## config.mk

```make
export PLATFORM = ihp-sg13g2
export DESIGN_NAME = dot_product_datapath
export DESIGN_NICKNAME = d
export VERILOG_FILES = /design/src/rtl/dot_pkg.sv /design/src/rtl/dot_product_mac.sv /design/src/rtl/dot_product_datapath.sv
export SDC_FILE = /design/constraint.sdc
export NUM_CORES = 1
export LEC_CHECK = 0
export BUFFER_PORTS_ARGS = -buffer_cell sg13g2_buf_2
export CAP_MARGIN = 20
export CORE_MARGIN = 17
export CORE_UTILIZATION = 50
export DETAILED_ROUTE_END_ITERATION = 6
export PLACE_DENSITY = 0.68
export SLEW_MARGIN = 20
export SYNTH_ARGS = -nofsm -noshare
export SYNTH_HDL_FRONTEND = slang
export SYNTH_HIERARCHICAL = 1
export SYNTH_SLANG_ARGS = --single-unit
```

## constraint.sdc

```tcl
create_clock -name clk -period 7.1 [get_ports clk]
set_clock_uncertainty 0.15 [all_clocks]
set_input_delay 1.42 -clock clk [delete_from_list [all_inputs] [get_ports clk]]
set_output_delay 1.42 -clock clk [all_outputs]
set_load 0.05 [all_outputs]
```

## src/rtl/dot_pkg.sv

```systemverilog
// Shared widths, result-width derivation and stage-valid bundle for the dot-product datapath.
package dot_pkg;
  localparam int DATA_WIDTH        = 8;
  localparam int ADDR_WIDTH        = 4;
  localparam int NUMS_DATA_IN_BITS = 2;

  // Full-precision sum of 2^nb products of two dw-bit operands
  function automatic int acc_width(input int dw, input int nb);
    return 2 * dw + nb;
  endfunction

  typedef struct packed {
    logic s1;
    logic s2;
    logic s3;
  } stage_vld_t;
endpackage

```

## src/rtl/dot_product_mac.sv

```systemverilog
// S2 multiply and S3 accumulate stages of the dot-product pipeline.
// DOT_SIGNED_EN selects two's-complement operands, products and accumulator.
module dot_product_mac import dot_pkg::*; #(
  parameter int Data_Width = DATA_WIDTH,
  parameter int Acc_Width  = acc_width(DATA_WIDTH, NUMS_DATA_IN_BITS)
) (
  input  logic                  clk,
  input  logic                  flush,
  input  logic                  in_vld,
  input  logic                  in_last,
  input  logic [Data_Width-1:0] a,
  input  logic [Data_Width-1:0] b,
  output logic                  s2_vld,
  output logic                  s3_vld,
  output logic                  s3_last,
  output logic [Acc_Width-1:0]  acc
);
  localparam int PW = 2 * Data_Width;

  logic [PW-1:0]        mul, prod;
  logic [Acc_Width-1:0] prod_ext;
  logic                 s2_last;
  logic                 cont;

`ifdef DOT_SIGNED_EN
  assign mul      = PW'($signed(a)) * PW'($signed(b));
  assign prod_ext = Acc_Width'($signed(prod));
`else
  assign mul      = PW'(a) * PW'(b);
  assign prod_ext = Acc_Width'(prod);
`endif

  // cont is the inverse of the "first element" flag: clear means next element starts a sum
  always_ff @(posedge clk) begin
    if (flush) begin
      s2_vld  <= 1'b0;
      s2_last <= 1'b0;
      s3_vld  <= 1'b0;
      s3_last <= 1'b0;
      cont    <= 1'b0;
      acc     <= '0;
      prod    <= '0;
    end else begin
      s2_vld  <= in_vld;
      s2_last <= in_vld & in_last;
      if (in_vld) prod <= mul;
      s3_vld  <= s2_vld;
      s3_last <= s2_vld & s2_last;
      if (s2_vld) begin
        acc  <= cont ? acc + prod_ext : prod_ext;
        cont <= !s2_last;
      end
    end
  end
endmodule

```

## src/rtl/dot_product_datapath.sv

```systemverilog
// Four-stage multiply-accumulate datapath: S1 capture, S2/S3 in dot_product_mac, S4 writeback.
// Define DOT_SIGNED_EN for two's-complement arithmetic.
module dot_product_datapath import dot_pkg::*; #(
  parameter int Data_Width        = DATA_WIDTH,
  parameter int Addr_Width        = ADDR_WIDTH,
  parameter int Nums_Data_in_bits = NUMS_DATA_IN_BITS,
  parameter int Nums_Data         = 1 << Nums_Data_in_bits,
  parameter int Acc_Width         = acc_width(Data_Width, Nums_Data_in_bits)
) (
  input  logic                         clk,
  input  logic                         Comp_reset_n,
  input  logic                         Clear,
  input  logic                         In_Valid,
  input  logic [Data_Width-1:0]        Data_A,
  input  logic [Data_Width-1:0]        Data_B,
  output logic                         Out_Valid,
  output logic [Acc_Width-1:0]         Out_Data,
  output logic [Addr_Width-1:0]        Out_Addr,
  output logic                         Busy,
  output logic [Nums_Data_in_bits-1:0] Elem_Count
);
  stage_vld_t            vld;
  logic                  flush;
  logic                  s1_vld, s1_last;
  logic [Data_Width-1:0] s1_a, s1_b;
  logic                  s2_vld, s3_vld, s3_last;
  logic [Acc_Width-1:0]  acc;

  assign flush = !Comp_reset_n || Clear;
  assign vld   = '{s1: s1_vld, s2: s2_vld, s3: s3_vld};
  assign Busy  = |vld;

  always_ff @(posedge clk) begin
    if (flush) begin
      s1_vld     <= 1'b0;
      s1_last    <= 1'b0;
      Elem_Count <= '0;
    end else begin
      s1_vld  <= In_Valid;
      s1_last <= In_Valid && (Elem_Count == Nums_Data_in_bits'(Nums_Data - 1));
      if (In_Valid) begin
        s1_a       <= Data_A;
        s1_b       <= Data_B;
        Elem_Count <= Elem_Count + Nums_Data_in_bits'(1);
      end
    end
  end

  dot_product_mac #(
    .Data_Width (Data_Width),
    .Acc_Width  (Acc_Width)
  ) u_mac (
    .clk     (clk),
    .flush   (flush),
    .in_vld  (s1_vld),
    .in_last (s1_last),
    .a       (s1_a),
    .b       (s1_b),
    .s2_vld  (s2_vld),
    .s3_vld  (s3_vld),
    .s3_last (s3_last),
    .acc     (acc)
  );

  // Out_Addr survives Clear; it advances once per completed write
  always_ff @(posedge clk) begin
    if (!Comp_reset_n) begin
      Out_Valid <= 1'b0;
      Out_Data  <= '0;
      Out_Addr  <= '0;
    end else begin
      Out_Valid <= s3_last && !Clear;
      if (s3_last && !Clear) Out_Data <= acc;
      if (Out_Valid) Out_Addr <= Out_Addr + Addr_Width'(1);
    end
  end
endmodule

```

==> results.md, run 1 <==
* Drt drc at 0
* IO buf count at 45
* Root buffer cell: buf_8
* Simple-Gate Fraction of Synth Area at 23.8%
* Complex-gate fraction of the synthesized area at 18.4%
* First-pass GRT wire length at 33500 um
* Grt ovf at 0
* Synth area leader: dfrbpq_1
* Sequential cell area at 4020 um2
* Metal2 wire length at 10300 um
* Cts bufs inserted at 17
* Unique cell type count in the Yosys netlist at 36
* Die Width at 192 um
* CTS max path bufs at 2
* Total number of vias at 5966
* Maximum vdd drop at 6.31 mV
* CP Cell Sequence: buf_1 -> nand2_1 -> xor2_1 -> xnor2_1 -> xnor2_1 -> o21ai_1 -> a221oi_1 -> and2_1 -> o21ai_1 -> o21ai_1 -> nand3b_1 -> a221oi_1 -> a22oi_1 -> nand2_1 -> nand3b_1 -> a221oi_1
* Synth top area share at 32.1%
* GRT Total Usage at 7.48%
* Main combinational cell family by area after synthesis: simple AND/OR/NAND/NOR gates
* Drt wl/cell at 18.7 um
* Multi-input logic area at 7520 um2
* Least-Margin Pin Slew at 441 ps
* Type of origin of the critical path: flip-flop
* CP required at 7110 ps
* Depth of the CTS H-tree at 4
* Synth warn at 4
* Worst slew margin at 82.4%
* Largest fanout on the critical path at 8
* Hold WC Path Type: reg -> reg
* Worst skew pair latency at 310 ps
* Final WL at 19700 um
* Starting density of the core at 51.2%
* Power Density at 151 nW/um2
* Max-slew violation count at 0
* # IOs at 46
* CP arrival at 3250 ps
* Die H at 192 um
* Cell with the most instances after synthesis: nand2_1
* N_taps at 0
* Layout fillers at 1425
* P_leak at 719 nW
* Synth top area cells: dfrbpq_1, xnor2_1, a21oi_1
* GRT busiest layer: Metal2
* Post-DRT Antenna Nets at 0
* WHS at 102 ps
* Pins over their fanout limit at 1
* CTS Hold Bufs at 0
* Cts repair resizes at 0
* Top_reg_cell synth: dfrbpq_1
* Sequential area share after synthesis at 32.1%
* Die area at 37000 um2
* Power Total at 2.10 mW
* Fmax at 0.309 GHz
* Post-synthesis xor/xnor area fraction at 11.4%
* FP Rows at 41
* Initial DRC Count at 230
* Failing checks: max-fanout violations
* Antenna cells at 0
* Final setup vio count at 0
* Post-synthesis mux area share at 6.51%
* Largest net degree at the start of global routing at 17
* Metal3 GRT Util at 11.9%
* Final Wtd Congestion at 0.478
* Initial antenna violation count at 0
* Fin nets at 1062
* DR vias/cell at 5.66
* Final Hold Vio Count at 0
* Yosys reg bits at 82
* Setup crit end kind: flip-flop
* DR pass1 iterations at 4
* CORE AREA at 24500 um2
* Commonest cells in the netlist: nand2_1, nor2_1, a21oi_1
* Metal4 wire length at 523 um
* Clock-pin slew on the worst setup and hold paths at 30 ps
* RSZ-0062 raised after global routing: no
* Global-route Metal4 utilization at 0%
* CP max stage delay at 410 ps
* Number of global-route vias before repair at 5928
* Synth-to-Final Area Change at 11.0%
* Fin crit period at 3240 ps
* Syn Area/Cell at 13.7 um2
* Outcome: finished with violations
* Metal3 routed WL at 8880 um
* GRT Metal2 Usage at 18.7%
* Clock Sinks at 82
* Max stage delay cell, worst path: a221oi_1
* Max-cap viol count at 0
* Detail Placement HPWL at 15500 um
* Period utilisation layout at 45.7%
* Fin Setup TNS at 0 ps
* Syn Inst Count at 917
* Post-CTS Setup Inserts at 0
* Mapped cell area at 12500 um2
* CTS tree: done
* Layout cell share with drive strength beyond 1 at 7.02%
* Critical path type: reg -> reg
==> logic make-up after synthesis <==
| logic type | after synthesis |
|---|---|
| compound gates | 228 |
| flops | 82 |
| xor+xnor | 98 |
| other cells | 2 |
| mux | 45 |
| simple gates | 361 |
| buf+inv | 101 |
==> critical path, delay by kind of cell, from the launching register on <==
family | cells | cell delay [ps]
AOI/OAI and AO/OA | 7 | 1310
and+or+nand+nor | 5 | 630
xor gates and xnor gates | 3 | 520
DFF | 1 | 280
buffers and inverters | 1 | 220
==> through the flow <==
step / instances / utilization [%] / cell area, um2 / setup WS [ps]
final: 1054 / 56.8 / 13900 / 3860
after global routing: 1054 / 56.8 / 13900 / 3470
after CTS: 1054 / 56.8 / 13900 / 3850
after detailed placement: 1023 / 53.5 / 13100 / 3880
after global placement: 1023 / 53.5 / 13100 / 4010
after floorplan: 997 / - / 13100 / 4570
==> layout make-up <==
class                   instances  area share, %
repair buffers                 96           5.60
flip-flops and latches         82           28.9
clock buffers                  17           5.39
inverters                      31           1.21
tie cells                      82           4.28
multi-input cells             732           54.1
clock inverters                14          0.548
==> layout by cell type, fill, tap and decap left out, types with 45 or more instances in the layout <==
cell,count
tiehi,82
inv_1,45
mux2_1,45
xnor2_1,72
buf_1,51
buf_2,45
nand2_1,112
a21oi_1,92
dfrbpq_1,82
o21ai_1,67
nor2_1,96
==> sequential cells by signal (all words and copies together), names as in the netlist <==
signal	flops
s1_a	8
s1_b	8
u_mac/s3_vld	1
u_mac/s2_vld	1
u_mac/cont	1
s1_vld	1
u_mac/s2_last	1
s1_last	1
Out_Addr	4
u_mac/acc	18
Out_Data	18
u_mac/s3_last	1
Elem_Count	2
Out_Valid	1
u_mac/prod	16
==> per-layer routing <==
layer	vias to the layer above	part of all wire (%)
Metal5	-	0
Metal4	0	2.7
Metal3	76	45
Metal2	2569	52
Metal1	3321	-
==> worst paths after layout <==
check | start | endpoint | slack, ps | cells after the start
worst max-delay path | s1_a[2] | u_mac/prod[15] | 3860 | 16
worst min-delay path | s1_last | u_mac/s2_last | 100 | 1
worst max register to register | s1_a[2] | u_mac/prod[15] | 3860 | 16
worst min register to register | s1_last | u_mac/s2_last | 100 | 1
==> where the power goes <==
| group | switching [mW] | internal, mW |
|---|---|---|
| clock | 0.158 | 0.343 |
| combinational | 0.515 | 0.404 |
| sequential | 0.0255 | 0.659 |
| total | 0.698 | 1.41 |
Power figures use the tool's default switching activity.
==> inputs of run 2 (changes only) <==
==> constraint.sdc (replaced) <==
create_clock -name clk -period 3.1 [get_ports clk]
set_clock_uncertainty 0.15 [all_clocks]
set_input_delay 0.62 -clock clk [delete_from_list [all_inputs] [get_ports clk]]
set_output_delay 0.62 -clock clk [all_outputs]
set_load 0.05 [all_outputs]
==> results.md, run 2 (synthesized netlist as in run 1, its figures left out) <==
* Metal3 routed WL at 9020 um (+1.6%)
* Setup crit end kind: flip-flop
* GRT Total Usage at 7.46% (-0.016 points)
* CP arrival at 2900 ps (-350 ps)
* Detail Placement HPWL at 15600 um (+0.79%)
* Drt wl/cell at 18.5 um (-0.87%)
* CP max stage delay at 240 ps (-170 ps)
* Final Hold Vio Count at 0 (unchanged)
* Depth of the CTS H-tree at 4 (unchanged)
* WHS at 103 ps (+1.07 ps)
* Failing checks: max-fanout violations
* Critical path type: reg -> reg
* Die Width at 192 um (unchanged)
* Synth-to-Final Area Change at 12.0%
* Grt ovf at 0 (unchanged)
* Fmax at 0.346 GHz (+12%)
* Top Registers: Out_Data (18), u_mac/acc (18), u_mac/prod (16)
* N_taps at 0 (unchanged)
* Least-Margin Pin Slew at 297 ps (-144 ps)
* Max stage delay cell, worst path: a221oi_1
* Fin crit period at 2890 ps (-354 ps)
* Reg2Reg Setup Slack at 210 ps (-3650 ps)
* Metal4 wire length at 416 um (-20%)
* Cell count of the worst reg-to-reg path at 19 (+3)
* Final WL at 19900 um (+0.73%)
* CP required at 3120 ps (-3990 ps)
* Clock Sinks at 82 (unchanged)
* Total number of vias at 6096 (+2.2%)
* Initial DRC Count at 288 (+25%)
* First-pass GRT wire length at 33700 um (+0.71%)
* Crit. Startpoint: s1_a[4]
* CP delay by family, top: compound AO/OA/AOI/OAI gates
* Fin Setup TNS at 0 ps (unchanged)
* Max-cap viol count at 0 (unchanged)
* Power Density at 349 nW/um2 (+130%)
* Power Total at 4.90 mW (+130%)
* DR pass1 iterations at 5 (+1)
* Die H at 192 um (unchanged)
* Maximum vdd drop at 9.80 mV (+55%)
* Cell depth of the worst setup path at 19 (+3)
* Setup ws final at 212 ps (-3650 ps)
* Root buffer cell: buf_8
* Most common cell after layout, fill and taps aside: nand2_1
* Die area at 37000 um2 (unchanged)
* R2r endpoint: u_mac/prod[14]
* Antenna cells at 0 (unchanged)
* Commonest non-fill, non-tap cells in the layout: nand2_1, nor2_1, a21oi_1
* Cts bufs inserted at 17 (unchanged)
* Max-slew violation count at 0 (unchanged)
* Largest net degree at the start of global routing at 17 (unchanged)
* Pins over their fanout limit at 1 (unchanged)
* Largest fanout on the critical path at 8 (unchanged)
* CORE AREA at 24500 um2 (unchanged)
* Worst setup path end: u_mac/prod[14]
* Drt drc at 0 (unchanged)
* Worst r2r src: s1_a[4]
* Final Wtd Congestion at 0.475 (-0.75%)
* Layout cell share with drive strength beyond 1 at 7.28% (+0.26 points)
* FP Rows at 41 (unchanged)
* Worst slew margin at 88.1% (+5.7 points)
* Setup Slack @ Placement at 235 ps (-3640 ps)
* Initial antenna violation count at 0 (unchanged)
* CTS max path bufs at 2 (unchanged)
* RSZ-0062 raised after global routing: no
* Hold WC Path Type: reg -> reg
* Outcome: finished with violations
* Clock-pin slew on the worst setup and hold paths at 30 ps (about the same)
* DR vias/cell at 5.69 (+0.56%)
* Post-DRT Antenna Nets at 0 (unchanged)
* IO buf count at 45 (unchanged)
* Fin nets at 1079 (+1.6%)
* Type of origin of the critical path: flip-flop
* Layout fillers at 1363 (-4.4%)
* Sum of buffers and inverters on the critical path at 4 (+3)
* P_leak at 720 nW (about the same)
* Period utilisation layout at 93.1% (+47 points)
* Worst skew pair latency at 300 ps (about the same)
* Placed Area at 13100 um2 (+0.33%)
* Cell area after layout at 14000 um2 (+0.94%)
* Starting density of the core at 51.2% (unchanged)
* Number of global-route vias before repair at 6058 (+2.2%)
* CTS tree: done
* CP Cell Sequence: buf_1 -> nand2_1 -> xor2_1 -> xnor2_1 -> xnor2_1 -> xnor2_1 -> buf_1 -> a21o_1 -> a221oi_1 -> xor2_1 -> nand2_1 -> and2_1 -> a221oi_1 -> a22oi_1 -> buf_1 -> inv_1 -> a21oi_1 -> nor3_1 -> a221oi_1
* Final setup vio count at 0 (unchanged)
* # IOs at 46 (unchanged)
* Metal2 wire length at 10400 um (+1.0%)
## run 2: cell count changes in the layout (fill, tap and decap cells not counted)
cell / previous run / this run
buf_1: 51 / 64
buf_2: 45 / 49
## run 2: routing by layer
metal   global-route usage, %  vias up  part of all wire (%)
Metal4                      0        0                   2.1
Metal2                   18.2     2659                    52
Metal5                      0        -                     0
Metal3                   12.2       82                    45
Metal1                      -     3355                     -
## run 2: worst min-delay path by stage
stage / cells after the start / end / start / slack [ps]
2_1_floorplan: 1 / u_mac/s2_last / s1_last / 90
3_3_place_gp: 1 / u_mac/s2_last / s1_last / 100
3_5_place_dp: 1 / u_mac/s2_last / s1_last / 100
4_1_cts: 1 / u_mac/s2_last / s1_last / 100
5_1_grt: 1 / u_mac/s2_last / s1_last / 110
6_report: 1 / u_mac/s2_last / s1_last / 100
## run 2: where the power goes
part / internal, mW / switching (mW)
clock: 0.786 / 0.356
combinational: 0.972 / 1.21
sequential: 1.51 / 0.0612
## run 2: final cells by class
type	count	area [um2]	area share, %
timing repair buffer	113	909	6.47
inverter	31	169	1.20
clock buffer	17	749	5.34
tie	82	595	4.24
clock inverter	14	76.2	0.543
sequential	82	4020	28.6
multi-input combinational	732	7520	53.6
## run 2: worst reg2reg max path, stage delays in order, from the launching register on
cell and delay (ps):
dfrbpq_1 210, buf_1 190, nand2_1 140, xor2_1 130, xnor2_1 140, xnor2_1 130, xnor2_1 180, buf_1 110
a21o_1 110, a221oi_1 150, xor2_1 180, nand2_1 90, and2_1 90, a221oi_1 240, a22oi_1 160, buf_1 110
inv_1 30, a21oi_1 30, nor3_1 110, a221oi_1 90
## run 2: timing repair
| action | CTS | global route |
|---|---|---|
| hold buffers | 0 | 0 |
| endpoints found under the setup margin | 0 | 7 |
| setup buffers | 0 | 11 |
| resized for setup | 0 | 2 |
## run 2: per-stage QoR
stage	utilization (%)	instances
6_report	57.4	1071
5_1_grt	57.4	1071
4_1_cts	57.0	1060
3_5_place_dp	53.6	1029
2_1_floorplan	-	997
3_3_place_gp	53.6	1029
==> inputs of run 3 (changes only) <==
--- a/config.mk
+++ b/config.mk
@@ -5,12 +5,12 @@
 export SDC_FILE = /design/constraint.sdc
 export NUM_CORES = 1
 export LEC_CHECK = 0
-export BUFFER_PORTS_ARGS = -buffer_cell sg13g2_buf_2
 export CAP_MARGIN = 20
 export CORE_MARGIN = 17
 export CORE_UTILIZATION = 50
 export DETAILED_ROUTE_END_ITERATION = 6
-export PLACE_DENSITY = 0.68
+export DONT_BUFFER_PORTS = 1
+export PLACE_DENSITY = 0.66
 export SLEW_MARGIN = 20
 export SYNTH_ARGS = -nofsm -noshare
 export SYNTH_HDL_FRONTEND = slang
==> results.md, run 3 (synthesized netlist as in run 1, its figures left out) <==
* Detail Placement HPWL at 15100 um (-3.3%)
* N_taps at 0 (unchanged)
* Final Wtd Congestion at 0.491 (+3.4%)
* CP Cell Sequence: buf_1 -> nand2_1 -> xor2_1 -> xnor2_1 -> xnor2_1 -> xnor2_1 -> xor2_1 -> xnor2_1 -> xnor2_1 -> nand3b_1 -> a221oi_1 -> buf_2 -> a22oi_1 -> buf_4 -> nand2_1 -> nand3b_1 -> a221oi_1
* Setup Slack @ Placement at 132 ps (-103 ps)
* Setup crit end kind: flip-flop
* Power Density at 359 nW/um2 (+3.0%)
* Max stage delay cell, worst path: dfrbpq_1
* CTS max path bufs at 2 (unchanged)
* Number of global-route vias before repair at 5782 (-4.6%)
* Final Hold Vio Count at 0 (unchanged)
* Total number of vias at 5851 (-4.0%)
* GRT busiest layer: Metal2
* Sequential power share at 32.3% (+0.2 points)
* Sw Ratio at 33.1% (-0.17 points)
* Max-slew violation count at 0 (unchanged)
* RSZ-0062 raised after global routing: no
* Final WL at 19500 um (-1.9%)
* CTS tree: done
* CORE AREA at 24500 um2 (unchanged)
* CP arrival at 2880 ps (-20 ps)
* Global-route Metal4 utilization at 0% (unchanged)
* Drt drc at 0 (unchanged)
* Period utilisation layout at 92.3% (-0.87 points)
* Cts bufs inserted at 17 (unchanged)
* Clock-pin slew on the worst setup and hold paths at 30 ps (about the same)
* Largest net degree at the start of global routing at 24 (+7)
* Failing checks: max-fanout violations
* Critical path type: reg -> reg
* Root buffer cell: buf_8
* Clock Sinks at 82 (unchanged)
* Die area at 37000 um2 (unchanged)
* GRT Total Usage at 7.37% (-0.098 points)
* Initial antenna violation count at 0 (unchanged)
* Comb pwr share at 43.8% (-0.8 points)
* Fmax at 0.350 GHz (+0.95%)
* Die H at 192 um (unchanged)
* Depth of the CTS H-tree at 4 (unchanged)
* P_leak at 746 nW (+3.7%)
* First-pass GRT wire length at 32900 um (-2.4%)
* Sum of buffers and inverters on the critical path at 3 (-1)
* Initial DRC Count at 290 (+0.69%)
* Max-cap viol count at 0 (unchanged)
* Fin crit period at 2860 ps (-27.1 ps)
* Least-Margin Pin Slew at 307 ps (+10.2 ps)
* Pins over their fanout limit at 1 (unchanged)
* Antenna cells at 0 (unchanged)
* Type of origin of the critical path: flip-flop
* # IOs at 46 (unchanged)
* Worst slew margin at 87.7% (-0.41 points)
* CP delay by family, top: XOR/XNOR gates
* GRT Metal2 Usage at 17.8% (-0.43 points)
* Final setup vio count at 0 (unchanged)
* Top Registers: Out_Data (18), u_mac/acc (18), u_mac/prod (16)
* Largest fanout on the critical path at 8 (unchanged)
* Maximum vdd drop at 7.65 mV (-22%)
* DR pass1 iterations at 4 (-1)
* Grt ovf at 0 (unchanged)
* Most common cell after layout, fill and taps aside: nand2_1
* CP max stage delay at 240 ps (about the same)
* Synth-to-Final Area Change at 7.99%
* CP required at 3120 ps (about the same)
* Clock power share at 23.9% (+0.6 points)
* Fin nets at 1020 (-5.5%)
* Outcome: finished with violations
* Layout cell share with drive strength beyond 1 at 3.26% (-4.0 points)
* Starting density of the core at 51.2% (unchanged)
* Die Width at 192 um (unchanged)
* CTS Hold Bufs at 0 (unchanged)
* DR vias/cell at 5.78 (+1.6%)
* Metal3 GRT Util at 12.2% (about the same)
* Hold WC Path Type: reg -> reg
* Total internal power at 3.25 mW (-0.45%)
* Most used cell, CP: xnor2_1
* FP Rows at 41 (unchanged)
* Fin Setup TNS at 0 ps (unchanged)
* Drt wl/cell at 19.3 um (+3.9%)
* Switching pwr at 1.61 mW (-1.2%)
* Post-DRT Antenna Nets at 0 (unchanged)
* Worst skew pair latency at 310 ps (about the same)
* IO buf count at 0 (-100%)
* Setup ws final at 240 ps (+27.1 ps)
* Commonest non-fill, non-tap cells in the layout: nand2_1, nor2_1, a21oi_1
## run 3: cell count changes in the layout (fill, tap and decap cells not counted)
cell,delta
buf_2,-46
buf_4,+1
buf_1,-14
## run 3: power by group through the flow
| stage | combinational [mW] | sequential [mW] | clock [mW] |
|---|---|---|---|
| floorplan | 1.91 | 1.55 | 0 |
| global placement | 2.06 | 1.58 | 0 |
| detailed placement | 2.08 | 1.59 | 0 |
| CTS | 2.09 | 1.57 | 1.19 |
| global route | 2.40 | 1.58 | 1.24 |
| finish | 2.13 | 1.57 | 1.16 |
## run 3: metal layers
layer	wire length, um	vias up	share of wire [%]
Metal3	8900	69	46
Metal5	0	-	0
Metal1	-	3237	-
Metal2	10300	2545	53
Metal4	286	0	1.5
## run 3: what timing repair did
action | in CTS | in global routing
gates resized for setup | 0 | 0
setup buffers | 0 | 3
endpoints found under the setup margin | 0 | 6
## run 3: path summary, 6_finish.rpt
| kind | cells after the start | start | slack (ps) | end |
|---|---|---|---|---|
| hold reg to reg | 1 | s1_last | 110 | u_mac/s2_last |
| hold / removal | 1 | s1_last | 110 | u_mac/s2_last |
| setup reg to reg | 17 | s1_b[3] | 240 | u_mac/prod[15] |
| setup / recovery | 17 | s1_b[3] | 240 | u_mac/prod[15] |
## run 3: area by class of cell
type | count | area [um2]
sequential | 82 | 4020
clock inverter | 14 | 76.2
fill | 1379 | 10900
tie | 82 | 595
multi-input combinational | 732 | 7520
inverter | 31 | 169
timing repair buffer | 54 | 405
clock buffer | 17 | 749
## run 3: worst register-to-register path: stages (launching register included)
cell and delay, ps:
dfrbpq_1 240, buf_1 190, nand2_1 130, xor2_1 140, xnor2_1 150, xnor2_1 130, xnor2_1 230, xor2_1 180
xnor2_1 130, xnor2_1 190, nand3b_1 140, a221oi_1 170, buf_2 120, a22oi_1 70, buf_4 100, nand2_1 40
nand3b_1 90, a221oi_1 130
## run 3: metrics by stage
stage          total power [mW]  instance area [um2]  util [%]  instances  hold slack (ps)
2_1_floorplan              3.46                13100         -        997             94.0
6_report                   4.86                13500      55.3       1012              108
3_5_place_dp               3.66                12700      51.8        978             98.5
3_3_place_gp               3.65                12700      51.8        978             97.6
5_1_grt                    5.22                13500      55.3       1012              112
4_1_cts                    4.85                13500      55.2       1009              108
